### src/rtl/iobus_out_demux_6.sv
// Write-side demux for the MCU I/O bus: steers one write into one of six registered
// output ports, each with a load strobe and a pending/acknowledge handshake.
module iobus_out_demux_6 #(
   parameter int unsigned N = 8
) (
   input  logic         CLK,
   input  logic         RST,
   input  logic         WR_VALID,
   input  logic [2:0]   WR_SEL,
   input  logic [N-1:0] WR_DATA,
   output logic         WR_READY,
   input  logic [5:0]   ACK,
   output logic [N-1:0] D0,
   output logic [N-1:0] D1,
   output logic [N-1:0] D2,
   output logic [N-1:0] D3,
   output logic [N-1:0] D4,
   output logic [N-1:0] D5,
   output logic [5:0]   STB,
   output logic [5:0]   PEND,
   output logic         ERR,
   output logic [7:0]   ERR_CNT,
   input  logic         ERR_CLR
);

   localparam int unsigned NumPorts = 6;

   logic [N-1:0] data_q [NumPorts];
   logic [N-1:0] data_d [NumPorts];
   logic [5:0]   stb_q, stb_d;
   logic [5:0]   pend_q, pend_d;
   logic         err_q, err_d;
   logic [7:0]   err_cnt_q, err_cnt_d;

   logic         sel_valid;
   logic [5:0]   sel_oh;
   logic         port_busy;
   logic         accept;
   logic         drop;
   logic [5:0]   wr_oh;

   // Selects 6 and 7 decode to no port, so they never see back-pressure.
   always_comb begin
      sel_valid = (WR_SEL < 3'd6);
      sel_oh    = sel_valid ? (6'b000001 << WR_SEL) : 6'b000000;
      port_busy = |(sel_oh & pend_q & ~ACK);
      WR_READY  = !RST && !port_busy;
      accept    = WR_VALID && WR_READY;
      drop      = accept && !sel_valid;
      wr_oh     = accept ? sel_oh : 6'b000000;
   end

   always_comb begin
      stb_d  = wr_oh;
      pend_d = (pend_q & ~ACK) | wr_oh;
      for (int k = 0; k < NumPorts; k++) begin
         data_d[k] = wr_oh[k] ? WR_DATA : data_q[k];
      end
   end

   // A drop coinciding with ERR_CLR restarts the count at one.
   always_comb begin
      err_d     = err_q;
      err_cnt_d = err_cnt_q;
      if (drop) begin
         err_d = 1'b1;
         if (ERR_CLR) begin
            err_cnt_d = 8'd1;
         end else if (err_cnt_q != 8'hff) begin
            err_cnt_d = err_cnt_q + 8'd1;
         end
      end else if (ERR_CLR) begin
         err_d     = 1'b0;
         err_cnt_d = 8'd0;
      end
   end

   always_ff @(posedge CLK) begin
      if (RST) begin
         for (int k = 0; k < NumPorts; k++) begin
            data_q[k] <= '0;
         end
         stb_q     <= '0;
         pend_q    <= '0;
         err_q     <= 1'b0;
         err_cnt_q <= '0;
      end else begin
         for (int k = 0; k < NumPorts; k++) begin
            data_q[k] <= data_d[k];
         end
         stb_q     <= stb_d;
         pend_q    <= pend_d;
         err_q     <= err_d;
         err_cnt_q <= err_cnt_d;
      end
   end

   assign D0      = data_q[0];
   assign D1      = data_q[1];
   assign D2      = data_q[2];
   assign D3      = data_q[3];
   assign D4      = data_q[4];
   assign D5      = data_q[5];
   assign STB     = stb_q;
   assign PEND    = pend_q;
   assign ERR     = err_q;
   assign ERR_CNT = err_cnt_q;

endmodule

### config.mk
export PLATFORM = ihp-sg13g2
export DESIGN_NAME = iobus_out_demux_6
export DESIGN_NICKNAME = d
export VERILOG_FILES = /design/src/rtl/iobus_out_demux_6.sv
export SDC_FILE = /design/constraint.sdc
export NUM_CORES = 1
export LEC_CHECK = 0
export BUFFER_PORTS_ARGS = -buffer_cell sg13g2_buf_2
export CAP_MARGIN = 20
export CORE_AREA = 18 18 147 99
export CTS_BUF_LIST = sg13g2_buf_4 sg13g2_buf_8
export CTS_CLUSTER_SIZE = 5
export DETAILED_ROUTE_END_ITERATION = 6
export DIE_AREA = 0 0 165 117
export GPL_ROUTABILITY_DRIVEN = 0
export HOLD_SLACK_MARGIN = 0.15
export PLACE_DENSITY = 0.95
export SETUP_SLACK_MARGIN = 0.15
export SYNTH_ARGS = -nofsm -noshare
export SYNTH_HDL_FRONTEND = slang
export SYNTH_SLANG_ARGS = --single-unit
### constraint.sdc
create_clock -name CLK -period 2.4 [get_ports CLK]
set_clock_uncertainty 0.05 [all_clocks]
set_input_delay 0.24 -clock CLK [delete_from_list [all_inputs] [get_ports CLK]]
set_output_delay 0.24 -clock CLK [all_outputs]
set_load 0.1 [all_outputs]
======== After elaboration in Yosys (flattened, before gate mapping) ========
Memories as Yosys holds them, arrays and structs flattened.
Cells that the tools add are included.
word-level totals
  register bits ........................... 21
  bits in writable memories ............... 48
  output and inout port bits .............. 70
  word-level logic and storage cells ...... 53
  memories ................................ 1
memory list
  name    depth  width  rd ports  clocked after memory_dff  write ports  line  RTL
  data_q  6      8      6         0                         6            28    logic [N-1:0] data_q [NumPorts];
operators by class
  add/sub/neg operators ................... 1
  $lt $le $gt $ge ......................... 1
  eq/ne operators ......................... 1
  shifts and indexed selects .............. 1
  mux-type cells .......................... 23
  bitwise operators ....................... 11
  reduce and logical (&&, ||, !) cells .... 10
operator list
  operator                                           number
  two-way mux 8 bit                                  16
  AND 6 bit                                          3
  two-way mux 6 bit                                  2
  adder 8 x 1 -> 8 bit, second input constant        1
  inequality test 8 bit, second input constant       1
  NOT 6 bit                                          1
  OR 1 bit                                           6
  OR 6 bit                                           1
  OR reduction 6 bit                                 1
  left shift 1 x 3 -> 6 bit, first input constant    1
  two-way mux 1 bit                                  5
  nonzero test 2 bit                                 2
  logical AND 1 bit                                  3
  logical NOT 1 bit                                  3
  less-than comparator 3 bit, second input constant  1
  AND reduction 2 bit                                1

======== Depth between registers and ports, before layout ========
Gate-level depths: netlist of the first run.
  depth in word-level cells ............... 11
  mapped depth ............................ 7
  depth with buffers taken out ............ 5

======== Least setup slack after synthesis of the first run ========
OpenSTA, ideal clock, no wires.
  path kind ............................... reg-to-output
  start ................................... reg pend_q[2] (netlist: PEND[2])
  end ..................................... out WR_READY
  data arrival time ....................... 1679 ps
  required time ........................... 2110 ps
  setup slack ............................. 431 ps
  cell stages (with the launch flop) ...... 5
  buffers on the path ..................... 0
  path through ............................ dfrbpq_1 nand2b_1 mux2_1 o21ai_1 a221oi_1
on the way
  longest elaborated chain between the ends .. 5
RTL lines
  item                    line  RTL
  from (decl)             31    logic [5:0] pend_q, pend_d;
  from (signal assigned)  92    pend_q <= pend_d;
  AND 6 bit (2 in a row)  46    port_busy = |(sel_oh & pend_q & ~ACK);
  OR reduction 6 bit      46
  logical NOT 1 bit       47    WR_READY = !RST && !port_busy;
  logical AND 1 bit       47
  to (decl)               11    output logic WR_READY,
Every way passes these cells.

======== Worst setup path in the final report of the first run ========
  start ................................... in RST
  end ..................................... reg err_cnt_q[7] (netlist: ERR_CNT[7])
on the way
  longest elaborated chain between the ends .. 6
RTL lines
  item                                  line  RTL
  from (decl)                           7     input logic RST,
  logical NOT 1 bit                     47
  logical AND 1 bit                     47
  logical AND 1 bit                     48    accept = WR_VALID && WR_READY;
  logical AND 1 bit                     49    drop = accept && !sel_valid;
  nonzero test 2 bit (no source line)   --
  AND reduction 2 bit (no source line)  --
  to (signal assigned)                  94    err_cnt_q <= err_cnt_d;
  to (decl)                             33    logic [7:0] err_cnt_q, err_cnt_d;
Parallel ways exist; a longest one is shown, timed or not.
A chain may end at the register's enable or synchronous reset.

==> results of run 1 <==
## where the power goes
group	internal, mW	total [mW]	switching, mW
registers	1.58	1.58	0.00590
clock network	0.516	0.840	0.324
logic	0.0534	0.178	0.125
total	2.15	2.60	0.455
## cells by family after synthesis
family / Yosys count / synth area share, %
other cells: 1 / 0.1292
mux: 17 / 5.489
simple gates: 140 / 22.18
buf+inv: 22 / 3.294
compound gates: 48 / 8.750
flops: 69 / 60.15
## layout make-up
type                       count  area (um2)
clock buffer                  17       391.9
clock inverter                11       59.88
multi-input combinational    205        2047
fill                         430        2531
inverter                       8       43.55
sequential                    69        3380
timing repair buffer         127        1257
tie                           69       500.8
## worst max-delay path by stage
stage | cells past startpoint | slack [ns] | from | endpoint
2_1_floorplan | 4 | 0.43 | PEND[2] | WR_READY
3_3_place_gp | 7 | 0.95 | RST | data_q[0][47]
3_5_place_dp | 7 | 0.88 | RST | data_q[0][41]
4_1_cts | 6 | 0.71 | WR_SEL[0] | WR_READY
5_1_grt | 8 | 0.70 | RST | data_q[0][41]
6_report | 7 | 0.72 | RST | ERR_CNT[7]
## sequential cells by signal, indices dropped and copies added, names as in the netlist
name and flops:
ERR 1, ERR_CNT 8, PEND 6, STB 6
data_q 48
## layout by cell type (no fill, tap or decap), types with 18 or more instances in the layout
| cell | n |
|---|---|
| tiehi | 69 |
| dlygate4sd3_1 | 19 |
| a21oi_1 | 28 |
| inv_1 | 19 |
| nand2b_1 | 24 |
| buf_2 | 90 |
| nor2b_1 | 23 |
| nand2_1 | 44 |
| dfrbpq_1 | 69 |
| buf_1 | 18 |
## critical path, cell delays in order
cell and delay [ns]:
dlygate4sd3_1 0.36, buf_2 0.10, buf_1 0.14, nand3b_1 0.30
nor4_1 0.43, a21oi_1 0.19, nor2_1 0.07
## per-stage QoR
step                setup slack [ns]  hold slack [ns]  cell area [um2]  util (%)
finish                        0.7150           0.1928             7680     75.21
global route                  0.6960           0.1722             7680     75.21
CTS                           0.7091           0.1827             7680     75.21
detailed placement            0.8779           0.2463             6918     67.75
global placement              0.9531           0.2368             6918     67.75
floorplan                     0.4310           0.2892             6113         -
## metal layers
layer / vias to the layer above / wire length [um]
Metal5: - / 40
Metal4: 2 / 645
Metal3: 101 / 5798
Metal2: 1275 / 6702
Metal1: 1386 / -
## what timing repair did
action / CTS / global route
hold buffers: 19 / 0
resized for setup: 0 / 0
setup buffers: 0 / 0
endpoints found under the hold margin: 57 / 0
==> metrics.cfg, run 1 <==
[cts]
clock_latency_ns = 0.34
cts_max_level = 4
clock-root-buffer = buf_4
clockBufferDepth = 2
cts_tree = built
cts_buffers = 17
cts.sinks = 69
clkTransAtPathRegs_ns = 0.03

[global_route]
grtUsagemetal3_pct = 15.05
grt_pass1_wl_mm = 20.04
grtUsagemetal4_pct = 0.2096
antenna_found_initial = 0
grt_max_degree = 17
grt_pass1_vias = 2812
use_metal2_pct = 23.47
gr-max-usage-layer = Metal2
overflow = 0
grt_usage_pct = 9.468

[min_path]
min_from = ACK[3]
whs_path_depth = 4
min_path_type = in2reg
hold_end = PEND[3]

[cells_and_area]
instances_no_fill = 506
antennaDiodeCount = 0
layout-drive-gt1-share_pct = 24.70
area_growth_pct = 36.68
final_nets = 518

[yosys]
synth_top_area_cell = dfrbpq_1
synth_top_cell_area_share_pct = 60.15
ys_top_cells_by_area = dfrbpq_1 (60%), nand2_1 (5.7%), mux2_1 (5.5%), a21oi_1 (4.5%), nand2b_1 (3.9%)
yosysMostFrequentCell = dfrbpq_1
synth.distinct_cells = 28
postSynthAreaPerCell_um2 = 18.92
synth_seq_area_share_pct = 60.15
ys_warn_count = 2
syn_inst = 297
synth_flop_cell = dfrbpq_1
synth_common_cells = dfrbpq_1 (69), nand2_1 (44), a21oi_1 (28)
netlist_area_um2 = 5619
synth_seq_cells = 69

[critical_path]
cp_max_fo = 8
crit_path_end_kind = flip-flop
r2r_setup_slack_ns = 1.06
r2r_end = ERR_CNT[7]
r2r-start = ERR_CNT[1]
crit_type = in2reg
cp-start-kind = input pin
reg2reg_depth = 4
arrival_ns = 1.84
worst_ep_required_time_ns = 2.56

[outcome]
status = complete, but fails checks
violations = max-fanout violations

[sta]
setup_tns_ns = 0
drv_fanout = 1
hold_viol = 0
fmax_mhz = 593.5
max_slew_margin_pct = 83.61
worst_slew_pin_slew_ns = 0.4110
fin_crit_ns = 1.685
setup_violations = 0
finalMaxSlewViolations = 0
rsz0062_at_grt = false
fin_crit_sh_pct = 70.21

[die]
chipHeight_um = 117
io_pins = 91
rows = 21
die_area_um2 = 19310
die_width_um = 165
start_util_pct = 55.03
fp.coreArea_um2 = 10210
tapCellCount = 0

[detailed_routing]
dr.pass1.iters = 4
drcViolationCount = 0
ant_nets = 0
drt_iter0_drc = 198
totalWireLength_mm = 13.19
num_vias = 2764
wl_per_cell_um = 26.06
vias_per_cell = 5.462

[power_and_ir_drop]
ir_worst_vdd_mv = 2.869
power_density_nw_per_um2 = 338.6
power.total_mw = 2.600
p_leak_nw = 211.3

[place]
port-buffer-count = 90
dp.cells = 459
hpwlAfterDp_mm = 9.868

[flow_run]
cap_violations = 0

Note: power is estimated with default switching activity, not from simulation.
==> run 2, diff against run 1 <==
--- a/config.mk
+++ b/config.mk
@@ -7,14 +7,14 @@
 export LEC_CHECK = 0
 export BUFFER_PORTS_ARGS = -buffer_cell sg13g2_buf_2
 export CAP_MARGIN = 20
-export CORE_AREA = 18 18 147 99
+export CORE_AREA = 18 18 151 102
 export CTS_BUF_LIST = sg13g2_buf_4 sg13g2_buf_8
 export CTS_CLUSTER_SIZE = 5
 export DETAILED_ROUTE_END_ITERATION = 6
-export DIE_AREA = 0 0 165 117
+export DIE_AREA = 0 0 169 120
 export GPL_ROUTABILITY_DRIVEN = 0
 export HOLD_SLACK_MARGIN = 0.15
-export PLACE_DENSITY = 0.95
+export PLACE_DENSITY = 0.94
 export SETUP_SLACK_MARGIN = 0.15
 export SYNTH_ARGS = -nofsm -noshare
 export SYNTH_HDL_FRONTEND = slang
==> constraint.sdc (replaced) <==
create_clock -name CLK -period 1.75 [get_ports CLK]
set_clock_uncertainty 0.05 [all_clocks]
set_input_delay 0.175 -clock CLK [delete_from_list [all_inputs] [get_ports CLK]]
set_output_delay 0.175 -clock CLK [all_outputs]
set_load 0.1 [all_outputs]
==> metrics.cfg, run 2 (synthesized netlist as in run 1, its figures left out) <==
[cts]
cts_tree = built
cts_buffers = 17
cts_max_level = 4
cts.sinks = 69
clock-root-buffer = buf_4
clkTransAtPathRegs_ns = 0.03
clock_latency_ns = 0.33
clockBufferDepth = 2
cts_setup_buffers = 0

[sta]
fin_crit_sh_pct = 89.34
worst_slew_pin_slew_ns = 0.3741
rsz0062_at_grt = false
setup_ws_ns = 0.1866
setup_violations = 0
finalMaxSlewViolations = 0
drv_fanout = 1
setup_tns_ns = 0
fin_crit_ns = 1.563
fmax_mhz = 639.6
max_slew_margin_pct = 85.08
worst_hold_slack_ns = 0.2059
hold_viol = 0

[cells_and_area]
layout_common_cells = buf_2 (90), tiehi (69), dfrbpq_1 (64)
final_nets = 525
layout_commonest_cell = buf_2
regMostFlops = data_q
largest_reg_flops = 48
nFillCells = 463
antennaDiodeCount = 0
area_growth_pct = 38.78
final_util_pct = 74.15
layout-drive-gt1-share_pct = 25.15

[critical_path]
crit_path_frequent_cell = buf_2
worst_ep_required_time_ns = 1.52
cp-start-kind = input pin
crit_path_max_incr_delay_ns = 0.36
cp_cell_sequence = dlygate4sd3_1, buf_2, nand2b_1, mux2_1, o21ai_1, a221oi_1, buf_2
arrival_ns = 1.34
crit_path_end_kind = primary output
cp_max_fo = 3
crit_type = in2out
crit_slowest_cell = dlygate4sd3_1

[die]
die_width_um = 169
fp.coreArea_um2 = 10520
start_util_pct = 53.43
io_pins = 91
chipHeight_um = 120
die_area_um2 = 20280
tapCellCount = 0
rows = 21

[global_route]
grt_usage_pct = 8.776
grt_pass1_vias = 2796
use_metal2_pct = 21.96
grt_max_degree = 17
grtUsagemetal4_pct = 0.1623
overflow = 0
grt_pass1_wl_mm = 19.37
antenna_found_initial = 0
gr-max-usage-layer = Metal2
grtUsagemetal3_pct = 14.04

[min_path]
min_path_type = in2reg

[outcome]
violations = max-fanout violations
status = complete, but fails checks

[power_and_ir_drop]
p_comb_share_pct = 6.9
switching_power_mw = 0.6316
pwr-share-seq_pct = 60.5
power.total_mw = 3.587
power_density_nw_per_um2 = 459.9
swShare_pct = 17.61
clkPwrFrac_pct = 32.5
p_leak_nw = 222.6
ir_worst_vdd_mv = 4.790
internal-power_mw = 2.955

[detailed_routing]
num_vias = 2694
totalWireLength_mm = 12.98
wl_per_cell_um = 25.11
drt_iter0_drc = 171
dr.pass1.iters = 4
vias_per_cell = 5.211
ant_nets = 0
drcViolationCount = 0

[flow_run]
cap_violations = 0

[place]
post-place-ws_ns = 0.3216
port-buffer-count = 90
hpwlAfterDp_mm = 10.08

==> run 2: cell type report <==
class,instances,area (um2),area share [%]
Tie cell,69,500.8,6.422
Sequential cell,69,3389,43.46
Clock inverter,15,81.65,1.047
Timing Repair Buffer,134,1344,17.24
Clock buffer,17,391.9,5.026
Inverter,8,43.55,0.5584
Multi-Input combinational cell,205,2047,26.24
==> run 2: worst paths after layout <==
kind / startpoint / endpoint / slack, ns / cells after the start
setup / recovery: ACK[3] / WR_READY / 0.19 / 7
hold / removal: WR_SEL[1] / PEND[5] / 0.21 / 4
setup reg to reg: ERR_CNT[1] / ERR_CNT[7] / 0.48 / 4
hold reg to reg: data_q[0][7] / data_q[0][7] / 0.26 / 2
==> run 2: what timing repair did <==
| action | 4_1_cts | 5_1_grt |
|---|---|---|
| hold buffers | 23 | 0 |
| endpoints found under the hold margin | 65 | 0 |
| setup endpoints to repair | 0 | 0 |
| resized for setup | 0 | 0 |
==> run 2: per-layer routing <==
layer | vias to the layer above | wire length (um)
Metal1 | 1402 | -
Metal2 | 1225 | 6897
Metal3 | 67 | 5728
Metal4 | 0 | 356
Metal5 | - | 0
==> run 2: power groups by stage <==
stage	combinational, mW	sequential, mW	clock [mW]
2_1_floorplan	0.0731	2.27	0
3_3_place_gp	0.210	2.19	0
3_5_place_dp	0.214	2.19	0
4_1_cts	0.244	2.17	1.18
5_1_grt	0.264	2.17	1.25
6_report	0.249	2.17	1.17
==> run 2: worst max-delay path, delay by kind of cell <==
family / cells / cell delay, ns
multiplexers: 1 / 0.15
AO/OA/AOI/OAI: 2 / 0.21
AND/OR/NAND/NOR: 1 / 0.15
buffers and inverters: 3 / 0.66
==> run 2: stage by stage <==
stage	area, um2	std cells
floorplan	6122	365
global placement	6949	462
detailed placement	6949	462
CTS	7798	517
global route	7798	517
finish	7798	517
